==> src/rtl/serial_monitor.sv <==
//==============================================================================
// Module      : serial_monitor
// Description : Host-command monitor between the UART byte FIFOs, system memory
//               and the CPU control pins. Parses framed LOAD / DUMP / EXEC /
//               SUM commands and answers anything else with a NAK byte.
// Revision    : 1.0 - initial release
//==============================================================================
`default_nettype none

module serial_monitor #(
    parameter int MEM_ADDR_WIDTH = 18,
    parameter int ADDR_BYTES     = 3,
    parameter int LEN_BYTES      = 2,
    parameter int ECHO           = 1
) (
    input  logic                      clk,
    input  logic                      reset_n,
    input  logic                      abort,
    input  logic                      rx_empty,
    input  logic [7:0]                rx_data,
    output logic                      rx_read,
    input  logic                      tx_full,
    output logic [7:0]                tx_data,
    output logic                      tx_write,
    output logic [MEM_ADDR_WIDTH-1:0] mem_raddr,
    output logic [MEM_ADDR_WIDTH-1:0] mem_waddr,
    output logic [7:0]                mem_wdata,
    output logic                      mem_write,
    input  logic [7:0]                mem_rdata,
    output logic                      running,
    output logic                      cpu_reset,
    output logic                      cpu_halt,
    input  logic                      cpu_halted,
    output logic [MEM_ADDR_WIDTH-1:0] start_addr
);

    localparam int   c_H        = 1 + ADDR_BYTES + LEN_BYTES;
    localparam int   c_HDR_W    = 8 * c_H;
    localparam int   c_ADDR_HW  = 8 * ADDR_BYTES;
    localparam int   c_LEN_W    = 8 * LEN_BYTES;
    localparam bit   c_ECHO_ON  = (ECHO != 0);
    localparam logic [2:0] c_H_LAST   = 3'(c_H - 1);
    localparam logic [1:0] c_IDX_LAST = 2'(LEN_BYTES - 1);
    localparam logic [MEM_ADDR_WIDTH-1:0] c_ADDR_INC = MEM_ADDR_WIDTH'(1);
    localparam logic [c_LEN_W-1:0]        c_LEN_ONE  = c_LEN_W'(1);

    typedef enum logic [3:0] {
        S_HDR       = 4'd0,
        S_DECODE    = 4'd1,
        S_LOAD      = 4'd2,
        S_DUMP_RD   = 4'd3,
        S_DUMP_WAIT = 4'd4,
        S_DUMP_TX   = 4'd5,
        S_SUM_RD    = 4'd6,
        S_SUM_WAIT  = 4'd7,
        S_SUM_ACC   = 4'd8,
        S_SUM_HI    = 4'd9,
        S_SUM_LO    = 4'd10,
        S_EXEC_W    = 4'd11,
        S_START     = 4'd12,
        S_RUN       = 4'd13,
        S_NAK       = 4'd14
    } state_t;

    state_t                    r_state;
    logic [2:0]                r_hcnt;
    logic [c_HDR_W-1:0]        r_hdr;
    logic [MEM_ADDR_WIDTH-1:0] r_addr;
    logic [c_LEN_W-1:0]        r_len;
    logic [15:0]               r_sum;
    logic [1:0]                r_idx;
    logic                      r_first;

    logic [7:0]         w_cmd;
    logic [c_ADDR_HW-1:0] w_hdr_addr;
    logic [c_LEN_W-1:0] w_hdr_len;
    logic [31:0]        w_addr32;
    logic [15:0]        w_len16;
    logic [7:0]         w_exec_byte;
    logic               w_rx_ok;
    logic               w_len_last;
    logic               w_unused;

    // Header fields as laid out in the shift register: cmd first, len last.
    assign w_cmd      = r_hdr[c_HDR_W-1 -: 8];
    assign w_hdr_addr = r_hdr[c_LEN_W +: c_ADDR_HW];
    assign w_hdr_len  = r_hdr[c_LEN_W-1:0];
    assign w_addr32   = 32'(w_hdr_addr);
    assign w_len16    = 16'(r_len);

    // A byte can be taken when one is waiting and, with echo on, TX has room.
    assign w_rx_ok    = !rx_empty && (!c_ECHO_ON || !tx_full);
    assign w_len_last = (r_len == c_LEN_ONE);

    // Only cmd[2:0] selects a command; upper header address bits are dropped.
    assign w_unused   = ^{w_cmd[7:3], w_addr32};

    // EXEC writes the length field big-endian: index 0 carries the MSB.
    always_comb begin
        w_exec_byte = w_len16[7:0];
        if ((LEN_BYTES == 2) && (r_idx == 2'd0)) begin
            w_exec_byte = w_len16[15:8];
        end
    end

    // Command state machine; every output is a register driven from here.
    always_ff @(posedge clk or negedge reset_n) begin
        if (!reset_n) begin
            r_state    <= S_HDR;
            r_hcnt     <= '0;
            r_hdr      <= '0;
            r_addr     <= '0;
            r_len      <= '0;
            r_sum      <= '0;
            r_idx      <= '0;
            r_first    <= 1'b0;
            rx_read    <= 1'b0;
            tx_write   <= 1'b0;
            tx_data    <= '0;
            mem_raddr  <= '0;
            mem_waddr  <= '0;
            mem_wdata  <= '0;
            mem_write  <= 1'b0;
            running    <= 1'b0;
            cpu_reset  <= 1'b0;
            cpu_halt   <= 1'b1;
            start_addr <= '0;
        end else if (abort) begin
            // Abort beats everything: drop all strobes and reclaim the CPU.
            r_state   <= S_HDR;
            r_hcnt    <= '0;
            rx_read   <= 1'b0;
            tx_write  <= 1'b0;
            mem_write <= 1'b0;
            cpu_reset <= 1'b0;
            running   <= 1'b0;
            cpu_halt  <= 1'b1;
        end else begin
            rx_read   <= 1'b0;
            tx_write  <= 1'b0;
            mem_write <= 1'b0;
            cpu_reset <= 1'b0;

            case (r_state)
                S_HDR: begin
                    if (w_rx_ok) begin
                        rx_read  <= 1'b1;
                        tx_write <= c_ECHO_ON;
                        tx_data  <= rx_data;
                        r_hdr    <= {r_hdr[c_HDR_W-9:0], rx_data};
                        if (r_hcnt == c_H_LAST) begin
                            r_hcnt  <= '0;
                            r_state <= S_DECODE;
                        end else begin
                            r_hcnt <= r_hcnt + 3'd1;
                        end
                    end
                end

                S_DECODE: begin
                    r_addr <= w_addr32[MEM_ADDR_WIDTH-1:0];
                    r_len  <= w_hdr_len;
                    r_sum  <= '0;
                    r_idx  <= '0;
                    case (w_cmd[2:0])
                        3'd1:    r_state <= (w_hdr_len == '0) ? S_HDR : S_LOAD;
                        3'd2:    r_state <= (w_hdr_len == '0) ? S_HDR : S_DUMP_RD;
                        3'd3:    r_state <= S_EXEC_W;
                        3'd4:    r_state <= (w_hdr_len == '0) ? S_SUM_HI : S_SUM_RD;
                        default: r_state <= S_NAK;
                    endcase
                end

                S_LOAD: begin
                    if (w_rx_ok) begin
                        rx_read   <= 1'b1;
                        tx_write  <= c_ECHO_ON;
                        tx_data   <= rx_data;
                        mem_write <= 1'b1;
                        mem_waddr <= r_addr;
                        mem_wdata <= rx_data;
                        r_addr    <= r_addr + c_ADDR_INC;
                        r_len     <= r_len - c_LEN_ONE;
                        if (w_len_last) begin
                            r_state <= S_HDR;
                        end
                    end
                end

                S_DUMP_RD: begin
                    mem_raddr <= r_addr;
                    r_state   <= S_DUMP_WAIT;
                end

                S_DUMP_WAIT: r_state <= S_DUMP_TX;

                S_DUMP_TX: begin
                    if (!tx_full) begin
                        tx_write <= 1'b1;
                        tx_data  <= mem_rdata;
                        r_addr   <= r_addr + c_ADDR_INC;
                        r_len    <= r_len - c_LEN_ONE;
                        r_state  <= w_len_last ? S_HDR : S_DUMP_RD;
                    end
                end

                S_SUM_RD: begin
                    mem_raddr <= r_addr;
                    r_state   <= S_SUM_WAIT;
                end

                S_SUM_WAIT: r_state <= S_SUM_ACC;

                S_SUM_ACC: begin
                    r_sum   <= r_sum + {8'h00, mem_rdata};
                    r_addr  <= r_addr + c_ADDR_INC;
                    r_len   <= r_len - c_LEN_ONE;
                    r_state <= w_len_last ? S_SUM_HI : S_SUM_RD;
                end

                S_SUM_HI: begin
                    if (!tx_full) begin
                        tx_write <= 1'b1;
                        tx_data  <= r_sum[15:8];
                        r_state  <= S_SUM_LO;
                    end
                end

                S_SUM_LO: begin
                    if (!tx_full) begin
                        tx_write <= 1'b1;
                        tx_data  <= r_sum[7:0];
                        r_state  <= S_HDR;
                    end
                end

                S_EXEC_W: begin
                    mem_write <= 1'b1;
                    mem_waddr <= MEM_ADDR_WIDTH'(r_idx);
                    mem_wdata <= w_exec_byte;
                    if (r_idx == c_IDX_LAST) begin
                        r_state <= S_START;
                    end else begin
                        r_idx <= r_idx + 2'd1;
                    end
                end

                S_START: begin
                    cpu_reset  <= 1'b1;
                    cpu_halt   <= 1'b0;
                    running    <= 1'b1;
                    start_addr <= r_addr;
                    r_first    <= 1'b1;
                    r_state    <= S_RUN;
                end

                S_RUN: begin
                    // The halt input may still be stale from before the start pulse.
                    r_first <= 1'b0;
                    if (!r_first && cpu_halted) begin
                        running  <= 1'b0;
                        cpu_halt <= 1'b1;
                        r_state  <= S_HDR;
                    end
                end

                S_NAK: begin
                    if (!tx_full) begin
                        tx_write <= 1'b1;
                        tx_data  <= 8'hFF;
                        r_state  <= S_HDR;
                    end
                end

                default: r_state <= S_HDR;
            endcase
        end
    end

endmodule

`default_nettype wire

==> config.mk <==
export PLATFORM = ihp-sg13g2
export DESIGN_NAME = serial_monitor
export DESIGN_NICKNAME = d
export VERILOG_FILES = /design/src/rtl/serial_monitor.sv
export SDC_FILE = /design/constraint.sdc
export NUM_CORES = 1
export LEC_CHECK = 0
export CAP_MARGIN = 20
export CORE_AREA = 24 24 241 244
export CTS_CLUSTER_DIAMETER = 80
export DETAILED_ROUTE_END_ITERATION = 6
export DIE_AREA = 0 0 265 268
export DONT_BUFFER_PORTS = 1
export PLACE_DENSITY = 0.5
export RECOVER_POWER = 50
export SYNTH_ARGS = -nofsm -noshare
export SYNTH_HDL_FRONTEND = slang
export SYNTH_SLANG_ARGS = --single-unit
==> constraint.sdc <==
create_clock -name clk -period 2 [get_ports clk]
set_clock_uncertainty 0.1 [all_clocks]
set_input_delay 0.3 -clock clk [delete_from_list [all_inputs] [get_ports clk]]
set_output_delay 0.3 -clock clk [all_outputs]
set_load 0.005 [all_outputs]
# Yosys cells after proc, flatten, opt, wreduce, memory -nomap -nowiden
# Index checks and enable logic that the tools add are counted.
# totals
register_bits	179
input_bits	22
out_inout_bits	76
wordCells	152
# op_classes
addsub	5
n_eq_ne	37
n_mux	57
bitwise_logic	1
n_reduce_logical	33
# op_table
cell	n
one-hot mux 18 bit (4 select lines)	1
one-hot mux 16 bit (4 select lines)	1
one-hot mux 4 bit (14 select lines)	1
2-to-1 mux 18 bit	3
2-to-1 mux 4 bit	12
2-to-1 mux 8 bit	6
one-hot mux 8 bit (5 select lines)	1
one-hot mux 18 bit (2 select lines)	1
2-to-1 mux 16 bit	2
one-hot mux 16 bit (2 select lines)	1
equality test 4 bit, second input constant	7
!= test 3 bit, second input constant	9
adder 18 x 1 -> 18 bit, second input constant	1
adder 16 x 8 -> 16 bit	1
equality test 16 x 1 -> 1 bit, second input constant	1
equality test 4 x 3 -> 1 bit, second input constant	4
logical NOT 16 bit	1
one-hot mux 4 bit (4 select lines)	1
one-hot mux 8 bit (2 select lines)	1
subtractor 16 x 1 -> 16 bit, second input constant	1
2-to-1 mux 1 bit	12
2-to-1 mux 3 bit	4
!= test 2 bit, second input constant	6
AND reduction 2 bit	6
27 further kinds	49

# Depth between registers and ports, before layout
# Gate-level depths: netlist of the first run.
# depth
ltp_word	5
mapped_depth	11
depth_no_buf	7

# Least setup slack after synthesis of the first run
# OpenSTA, ideal clock, no wires.
# synth_path
kind	input to register
startpoint	input port mem_rdata[0]
endpoint	register r_sum[15]
setup_ps	118
t_arrival_ps	1363
required_ps	1782
slack_ps	418
cell_stages	8
n_path_buf	1
cell_sequence	buf_8 -> nand3_1 -> a221oi_1 -> a221oi_1 -> nor2b_2 -> nor3_2 -> nand4_1 -> mux2_1
# synth_between
elab_chain_cells	2
# synth_rtl
item	line_no	source
from (decl)	29	input logic [7:0] mem_rdata,
adder 16 x 8 -> 16 bit	215	r_sum <= r_sum + {8'h00, mem_rdata};
one-hot mux 16 bit (2 select lines)	144	case (r_state)
to (signal assigned)	215	
to (decl)	70	logic [15:0] r_sum;
# Every way passes these cells.
# A chain may end at the register's enable or synchronous reset.

# Final worst setup path of the first run
# layout_path
startpoint	register r_state[3]
endpoint	register r_sum[14]
# layout_between
elab_chain_cells	3
word_cells_on_any_way	5
cone_classes	eq/ne (2); mux (1); reduce/logical (2)
# layout_rtl
item	line_no	source
from (decl)	65	state_t r_state;
from (signal assigned)	166	3'd1: r_state <= (w_hdr_len == '0) ? S_HDR : S_LOAD;
from (signal assigned)	167	3'd2: r_state <= (w_hdr_len == '0) ? S_HDR : S_DUMP_RD;
from (signal assigned)	169	3'd4: r_state <= (w_hdr_len == '0) ? S_SUM_HI : S_SUM_RD;
equality test 4 x 1 -> 1 bit / equality test 4 bit (equally long branches)	144	
nonzero test 2 bit (no source line)	--	
AND reduction 2 bit (no source line)	--	
# Several ways; a longest one is shown, not always the timed one.

==> impl_results.md, run 1 <==
* CTS Buf Count at 49
* Initial core utilization at 35.8%
* Hpwl dp at 26000 um
* Max rail drop VDD at 7950 uV
* Fin. max-slew vios at 0
* Routability Congestion at 0.481
* Post-Syn Instances at 995
* Synth top area cells: dfrbpq_1, mux2_1, o21ai_1
* Cts repair resizes at 0
* Post-Route WL at 36400 um
* MaxCap Viol Count at 0
* Worst path most repeated cell: nor4_2
* Final net count at 1078
* Gr ovfl total at 0
* Worst Max-Slew Pin Slew at 378 ps
* CP Capture Type: flop
* Synth area leader: dfrbpq_1
* GRT Total Usage at 6.72%
* Die Height at 268 um
* Post-synth cell types at 36
* Worst-case hold slack at -46.1 ps
* Max_slew headroom at 84.9%
* Worst Path Arrival at 1890 ps
* #FFs+latches synth at 174
* Vias in the first global route at 7419
* Buffers & Inverters on Critical Path at 1
* Share of post-route cells with drive strength above 1 at 7.30%
* Area Overhead vs Synth at 10.1%
* # Taps at 0
* Critical path fanouts, max at 8
* Synth top area share at 51.0%
* Non-filler cells, final at 1068
* DIE AREA at 71000 um^2
* Reg-to-reg startpoint: r_state[3]$_DFFE_PN0P_
* Fill cell total of the finished layout at 2880
* ANT nets after route at 0
* Setup TNS at 0 ps
* # DRC at 0
* Final hold violation count at 32
* Violated checks: negative hold slack, max-fanout violations
* Main synth FF type: dfrbpq_1
* Clock period minus worst slack at 1750 ps
* TritonCTS clock tree: built
* Status: finished with violations
* Final Setup Violations at 0
* # clock sinks at 174
* Clock Latency Late Sink at 380 ps
* DRT Pass-1 Iters at 4
* CP max stage cell: nand3_1
* Initial antenna violation count at 0
* Final Cycle Share at 87.3%
* DR vias at 7300
* Crit. Startpoint: r_state[3]$_DFFE_PN0P_
* Crit-path leading delay family: simple AND/OR/NAND/NOR gates
* Count leader, synth: dfrbpq_1
* Global-route wire length before repair at 54900 um
* Finished Core Util at 39.4%
* Clk slew on worst S/H paths at 40 ps
* Hold Crit Class: in2async
* Pin count of the biggest net entering global routing at 174
* Avg WL per Cell at 34.1 um
* Startpoint Class: flop
* ANT cells at 0
* FMAX at 0.573 GHz
* Placed instance count at 986
* CTS Buffer Depth at 3
* WS Path Type: reg2reg
* Mapped Nets at 1017
* Core Region at 46700 um^2
* RSZ-0062 raised after global routing: no
* P_leak at 1870 nW
* Initial DRC Count at 389
* Post-synthesis instance area at 16700 um^2
* Ports at 98
* Final Power at 11.4 mW
* Seq/Total Area, Yosys at 51.0%
* Delay of the slowest critical-path stage at 300 ps
* Max-fanout violation count at 1
* Row Count at 57
* Cell Pwr Density at 620 nW/um^2
* Avg Inst Size Synth at 16.8 um^2
* Worst Path Required at 2140 ps
* DIE WIDTH at 265 um
* CTS Root Cell: buf_8
* CTS HTree Levels at 5
* Via density at 6.84
* Cell Chain, Critical Path: buf_1 > xnor2_1 > nor4_2 > nand3_1 > nor4_2 > a21o_1 > a21oi_1
* Top cells by count, synth: dfrbpq_1, o21ai_1, mux2_1
* IO buf count at 0
* YS warnings at 1
## layout by cell type (no fill, tap or decap), types with 14 or more instances in the layout
cell / count
a22oi_1: 33
nand3_1: 45
o21ai_1: 136
nand2_1: 61
dfrbpq_1: 174
nand2b_1: 15
a21o_1: 16
nor2_1: 65
nor3_1: 25
inv_1: 81
nor2b_1: 15
mux2_1: 82
buf_16: 16
buf_8: 37
nand4_1: 15
and2_1: 16
buf_1: 71
xnor2_1: 14
a21oi_1: 65
dlygate4sd3_1: 17
## final cells by class
class,count,area (um^2),area share (%)
Sequential cell,174,8520,46.3
Multi-Input combinational cell,660,6940,37.7
Clock buffer,49,1500,8.17
Timing Repair Buffer,104,1010,5.50
Inverter,67,365,1.98
Clock inverter,14,76.2,0.414
## worst register-to-register path: cells and delay by family (launching register included)
family                 cells  stage delay [ps]
flip-flops                 1              260
XOR/XNOR                   1              130
AO/OA/AOI/OAI              2              210
AND/OR/NAND/NOR            3              720
buffers and inverters      1              190
## path summary, 6_finish.rpt
kind,to,slack (ps),depth (start not counted)
worst min register to register,r_hdr[42]$_DFFE_PN0P_,190,2
worst max register to register,r_sum[14]$_DFFE_PN0P_,250,7
worst min-delay path,r_sum[4]$_DFFE_PN0P_,-50,0
max in group asynchronous,r_sum[5]$_DFFE_PN0P_,1430,1
min in group clk,mem_wdata[5]$_DFFE_PN0P_,10,2
worst max-delay path,r_sum[14]$_DFFE_PN0P_,250,7
## sequential cells by signal, indices dropped and copies added, names as in the netlist
register    count
cpu_halt        1
cpu_reset       1
mem_raddr      18
mem_waddr      18
mem_wdata       8
mem_write       1
r_addr         18
r_first         1
r_hcnt          3
r_hdr          38
r_idx           2
r_len          16
r_state         4
r_sum          16
running         1
rx_read         1
start_addr     18
tx_data         8
tx_write        1
## report_power, final
group	switching, mW	internal (mW)	total (mW)
clock	1.18	2.39	3.58
combinational	0.566	0.604	1.17
sequential	0.754	5.93	6.68
total	2.50	8.92	11.4
## per-layer routing
metal   vias to the layer above  wire length (um)  GRT usage (%)
Metal5                        -                48              0
Metal1                     3726                 -              -
Metal3                      122             17400           11.6
Metal4                        3               609         0.0541
Metal2                     3449             18300           15.6
## timing repair
item                                   4_1_cts  5_1_grt
setup buffers                                0        0
endpoints found under the hold margin       28        1
hold buffers                                16        1
## kinds of logic after synthesis
group / after synthesis / share of synthesized area [%]
mux: 82 / 8.89
simple gates: 304 / 16.2
xor+xnor: 15 / 1.30
buf+inv: 161 / 7.57
compound gates: 259 / 15.0
flops: 174 / 51.0
## metrics by stage
stage               instance area (um^2)  hold slack [ps]  worst slack (ps)
floorplan                          16700              162               418
global placement                   16500              188               279
detailed placement                 16500              188               264
CTS                                18400            0.778               262
global route                       18400             3.44              68.8
finish                             18400            -46.1               255
Power figures use the tool's default switching activity.
==> inputs of run 2 (changes only) <==
--- a/config.mk
+++ b/config.mk
@@ -13,6 +13,7 @@
 export DONT_BUFFER_PORTS = 1
 export PLACE_DENSITY = 0.5
 export RECOVER_POWER = 50
+export REMOVE_ABC_BUFFERS = 1
 export SYNTH_ARGS = -nofsm -noshare
 export SYNTH_HDL_FRONTEND = slang
 export SYNTH_SLANG_ARGS = --single-unit
==> impl_results.md, run 2 (same netlist as run 1, synthesis figures left out) <==
* Share of post-route cells with drive strength above 1 at 7.86%
* P_leak at 1880 nW
* Hpwl dp at 25800 um
* Status: finished with violations
* Clk slew on worst S/H paths at 30 ps
* TritonCTS clock tree: built
* Avg WL per Cell at 33.1 um
* GRT Total Usage at 6.56%
* Worst Path Arrival at 1970 ps
* Violated checks: negative hold slack, max-fanout violations
* Global-route wire length before repair at 54000 um
* Max-fanout violation count at 1
* Finished Core Util at 39.4%
* Clock Latency Late Sink at 370 ps
* Cts repair resizes at 0
* Fin. max-slew vios at 0
* CTS Buf Count at 49
* Max rail drop VDD at 7140 uV
* Design area at 18400 um^2
* Largest reg by FF count: r_hdr
* Most frequent cells in the layout: dfrbpq_1, o21ai_1, mux2_1
* Startpoint Class: flop
* Final Cycle Share at 90.7%
* # DRC at 0
* CTS HTree Levels at 5
* Row Count at 57
* ANT nets after route at 0
* DRT Pass-1 Iters at 4
* CTS Root Cell: buf_8
* DIE WIDTH at 265 um
* Post-Route WL at 35400 um
* IO buf count at 0
* Initial antenna violation count at 0
* ANT cells at 0
* Max reg flops at 38
* RSZ-0062 raised after global routing: no
* Core Region at 46700 um^2
* Vias in the first global route at 7440
* FMAX at 0.551 GHz
* DP Area at 16600 um^2
* Gr ovfl total at 0
* Initial DRC Count at 249
* MaxCap Viol Count at 0
* CTS Buffer Depth at 3
* CP Capture Type: flop
* WS Path Type: reg2reg
* Hold Crit Class: in2async
* Final hold violation count at 30
* Ports at 98
* Cell Pwr Density at 619 nW/um^2
* Initial core utilization at 35.8%
* DIE AREA at 71000 um^2
* Routability Congestion at 0.497
* # clock sinks at 174
* Pin count of the biggest net entering global routing at 174
* Die Height at 268 um
* Worst Max-Slew Pin Slew at 422 ps
* Clock period minus worst slack at 1810 ps
* Final Setup Violations at 0
* Worst Path Required at 2150 ps
* DR vias at 7192
* Most common cell after layout, fill and taps aside: dfrbpq_1
* # Taps at 0
* Area Overhead vs Synth at 10.2%
* Max_slew headroom at 83.2%
* Final net count at 1079
* Worst-case hold slack at -43.0 ps
* Critical path fanouts, max at 8
* Via density at 6.73
[run 2: changes by cell type in the layout (fill, tap and decap cells not counted)]
cell	before	now
buf_1	71	68
buf_2	9	15
buf_4	3	2
buf_8	37	38
dlygate4sd3_1	17	15
[run 2: cell type report]
type / instances / area (um^2)
inverters: 67 / 365
multi-input cells: 660 / 6940
clock inverters: 14 / 76.2
fillers: 2886 / 28300
flip-flops and latches: 174 / 8520
repair buffers: 105 / 1020
clock buffers: 49 / 1500
[run 2: repair_timing]
action                                  CTS  global route
hold buffers                             14             1
hold endpoints to repair                 32             1
setup buffers                             0             0
endpoints found under the setup margin    0             0
[run 2: per-stage QoR]
| step | TNS (ps) | power (mW) | worst slack (ps) | std cells |
|---|---|---|---|---|
| 3_3_place_gp | 0 | 7.86 | 230 | 989 |
| 5_1_grt | 0 | 11.9 | 18.6 | 1069 |
| 3_5_place_dp | 0 | 7.86 | 217 | 989 |
| 6_report | 0 | 11.4 | 186 | 1069 |
| 4_1_cts | 0 | 11.5 | 187 | 1066 |
| 2_1_floorplan | -38340 | 7.33 | -802 | 901 |
[run 2: worst paths after layout]
path | from | end | slack (ps) | cells past startpoint
setup / recovery | r_state[1]$_DFFE_PN0P_ | r_len[5]$_DFFE_PN0P_ | 190 | 10
min in group clk | rx_data[3] | mem_wdata[3]$_DFFE_PN0P_ | 20 | 2
max in group asynchronous | reset_n | r_sum[6]$_DFFE_PN0P_ | 1440 | 1
setup reg to reg | r_state[1]$_DFFE_PN0P_ | r_len[5]$_DFFE_PN0P_ | 190 | 10
hold reg to reg | r_hdr[34]$_DFFE_PN0P_ | r_hdr[42]$_DFFE_PN0P_ | 180 | 2
hold / removal | reset_n | r_sum[7]$_DFFE_PN0P_ | -40 | 0
[run 2: power breakdown]
| group | switching (mW) | internal, mW |
|---|---|---|
| clock | 1.17 | 2.39 |
| sequential | 0.709 | 5.93 |
| combinational | 0.592 | 0.606 |
| total | 2.47 | 8.93 |
[run 2: critical path, cell delays in order, from the launching register on]
cell      delay, ps
dfrbpq_1        220
buf_1           150
buf_1           150
nand2b_1        100
nor2_1           90
nor2b_1         250
buf_2           210
buf_1           180
a21oi_1          80
o21ai_1         110
o21ai_1          60
[run 2: per-layer routing]
metal	vias up	wire [um]	track usage, %
Metal1	3727	-	-
Metal2	3362	17900	15.1
Metal3	103	16900	11.3
Metal4	0	568	0.0961
Metal5	-	0	0
==> inputs of run 3 (changes only) <==
--- a/config.mk
+++ b/config.mk
@@ -5,15 +5,17 @@
 export SDC_FILE = /design/constraint.sdc
 export NUM_CORES = 1
 export LEC_CHECK = 0
+export ABC_AREA = 1
 export CAP_MARGIN = 20
-export CORE_AREA = 24 24 241 244
+export CORE_AREA = 24 24 233 236
 export CTS_CLUSTER_DIAMETER = 80
 export DETAILED_ROUTE_END_ITERATION = 6
-export DIE_AREA = 0 0 265 268
+export DIE_AREA = 0 0 257 260
 export DONT_BUFFER_PORTS = 1
 export PLACE_DENSITY = 0.5
 export RECOVER_POWER = 50
 export REMOVE_ABC_BUFFERS = 1
+export SLEW_MARGIN = 20
 export SYNTH_ARGS = -nofsm -noshare
 export SYNTH_HDL_FRONTEND = slang
 export SYNTH_SLANG_ARGS = --single-unit
==> impl_results.md, run 3 <==
* Vias in the first global route at 7163
* DIE AREA at 66800 um^2
* DRT Pass-1 Iters at 4
* Max reg flops at 38
* # DRC at 0
* Worst-case hold slack at -40.5 ps
* Clock Latency Late Sink at 370 ps
* Global-route wire length before repair at 49600 um
* Worst Slack Setup Final at 199 ps
* Die Height at 260 um
* Flop-to-flop setup slack at 200 ps
* CTS Buffer Depth at 3
* Worst path most repeated cell: nor3_2
* Placed instance count at 1047
* Synth area leader: dfrbpq_1
* Clk slew on worst S/H paths at 30 ps
* IO buf count at 0
* Synth top area cells: dfrbpq_1, o21ai_1, a21oi_1
* Ports at 98
* Hpwl dp at 23500 um
* GRT Total Usage at 6.39%
* CP max stage cell: nor3_2
* Reg2reg end: r_addr[16]$_DFFE_PN0P_
* Synth top area share at 55.1%
* Worst Max-Slew Pin Slew at 476 ps
* Avg Inst Size Synth at 15.4 um^2
* Pin count of the biggest net entering global routing at 174
* CTS Buf Count at 49
* Initial core utilization at 35.6%
* Main synth FF type: dfrbpq_1
* CTS Root Cell: buf_8
* Worst Path Arrival at 1950 ps
* Clock period minus worst slack at 1800 ps
* Avg WL per Cell at 28.7 um
* CP Capture Type: flop
* WS Path Type: reg2reg
* Initial antenna violation count at 0
* FMAX at 0.555 GHz
* Post-synthesis instance area at 15500 um^2
* Via density at 6.09
* Cell Chain, Critical Path: nand3_1 > nor3_2 > nand4_1 > buf_2 > nor3_2 > nand4_1 > nor3_2 > nand2_2 > xnor2_1 > o21ai_1 > nand2_1
* Setup TNS at 0 ps
* Initial DRC Count at 245
* Final net count at 1135
* Core Region at 43400 um^2
* ANT nets after route at 0
* Final Cycle Share at 90.1%
* Routability Congestion at 0.524
* Reg-to-reg startpoint: r_addr[1]$_DFFE_PN0P_
* Row Count at 55
* YS warnings at 1
* Top cells by count, synth: dfrbpq_1, o21ai_1, inv_1
* Critical path fanouts, max at 5
* DR vias at 6855
* Post-Syn Instances at 1005
* Area Overhead vs Synth at 13.7%
* Startpoint Class: flop
* Hold Crit Class: in2async
* Place WS at 145 ps
* Fill cell total of the finished layout at 2719
* Final Setup Violations at 0
* Finished Core Util at 40.5%
* R2r worst-path depth at 11
* # Taps at 0
* Most common cell after layout, fill and taps aside: dfrbpq_1
* Gr ovfl total at 0
* Largest reg by FF count: r_hdr
* Worst Path Required at 2150 ps
* Seq/Total Area, Yosys at 55.1%
* Fin. max-slew vios at 0
* TritonCTS clock tree: built
* Cell Pwr Density at 826 nW/um^2
* DIE WIDTH at 257 um
* RSZ-0062 raised after global routing: no
* Share of post-route cells with drive strength above 1 at 8.53%
* MaxCap Viol Count at 0
* Most frequent cells in the layout: dfrbpq_1, inv_1, o21ai_1
* Post-Route WL at 32300 um
* Status: finished with violations
* Max_slew headroom at 81.0%
* Violated checks: negative hold slack, max-fanout violations
* Count leader, synth: dfrbpq_1
* Max rail drop VDD at 9420 uV
* CTS HTree Levels at 5
* P_leak at 1710 nW
* Post-synth cell types at 32
* ANT cells at 0
* Non-filler cells, final at 1125
* Delay of the slowest critical-path stage at 220 ps
* #FFs+latches synth at 174
* # clock sinks at 174
* Max-fanout violation count at 2
* Final hold violation count at 29
run 3: logic make-up (layout without fill, tap and decap cells):
kind of cell	count (synthesis)	in the layout	synth area share [%]
AO/OA/AOI/OAI	274	274	16.6
multiplexers	6	6	0.704
buffers and inverters	184	304	7.74
XOR/XNOR	10	10	0.938
AND/OR/NAND/NOR	357	357	18.9
flip-flops	174	174	55.1
run 3: layer usage:
metal   GRT usage, %  vias to the layer above  wire, um  part of all wire [%]
Metal1             -                     3695         -                     -
Metal2          14.5                     3108     16300                    51
Metal3          11.2                       52     15600                    48
Metal4        0.0512                        0       320                  0.99
Metal5             0                        -         0                     0
run 3: critical path: cells and delay by family, from the launching register on:
kind                   cells  cell delay (ps)
flip-flops                 1              210
buffers and inverters      1              110
AND/OR/NAND/NOR            8             1050
AO/OA/AOI/OAI              1              100
XOR/XNOR                   1              100
run 3: layout make-up:
type	count	area, um^2	area share, %
Sequential cell	174	8520	48.5
Multi-Input combinational cell	647	5750	32.7
Clock buffer	49	1500	8.55
Timing Repair Buffer	105	969	5.51
Inverter	136	758	4.31
Clock inverter	14	76.2	0.433
run 3: per-stage QoR:
stage               area, um^2  hold WS (ps)  power [mW]
floorplan                15000           159        9.66
global placement         15800           175        11.0
detailed placement       15800           174        11.0
CTS                      17500          1.64        14.7
global route             17600          1.07        15.4
finish                   17600         -40.5        14.5
run 3: worst max path at each step:
stage	startpoint	to	slack [ps]	cells past startpoint
floorplan	r_state[2]$_DFFE_PN0P_	r_addr[11]$_DFFE_PN0P_	-840	13
global placement	r_state[3]$_DFFE_PN0P_	r_hdr[29]$_DFFE_PN0P_	110	11
detailed placement	r_state[2]$_DFFE_PN0P_	r_hdr[28]$_DFFE_PN0P_	140	11
CTS	r_state[3]$_DFFE_PN0P_	r_hdr[28]$_DFFE_PN0P_	120	11
global route	r_addr[2]$_DFFE_PN0P_	r_addr[16]$_DFFE_PN0P_	20	11
finish	r_addr[1]$_DFFE_PN0P_	r_addr[16]$_DFFE_PN0P_	200	11
run 3: repair_timing:
item | 4_1_cts | 5_1_grt
resized for setup | 0 | 2
setup buffers | 0 | 2
hold buffers | 11 | 2
endpoints found under the hold margin | 21 | 6
endpoints found under the setup margin | 0 | 33
run 3: where the power goes:
part,switching [mW],internal [mW]
sequential,0.778,6.84
clock,1.19,2.39
combinational,2.06,1.26
total,4.02,10.5
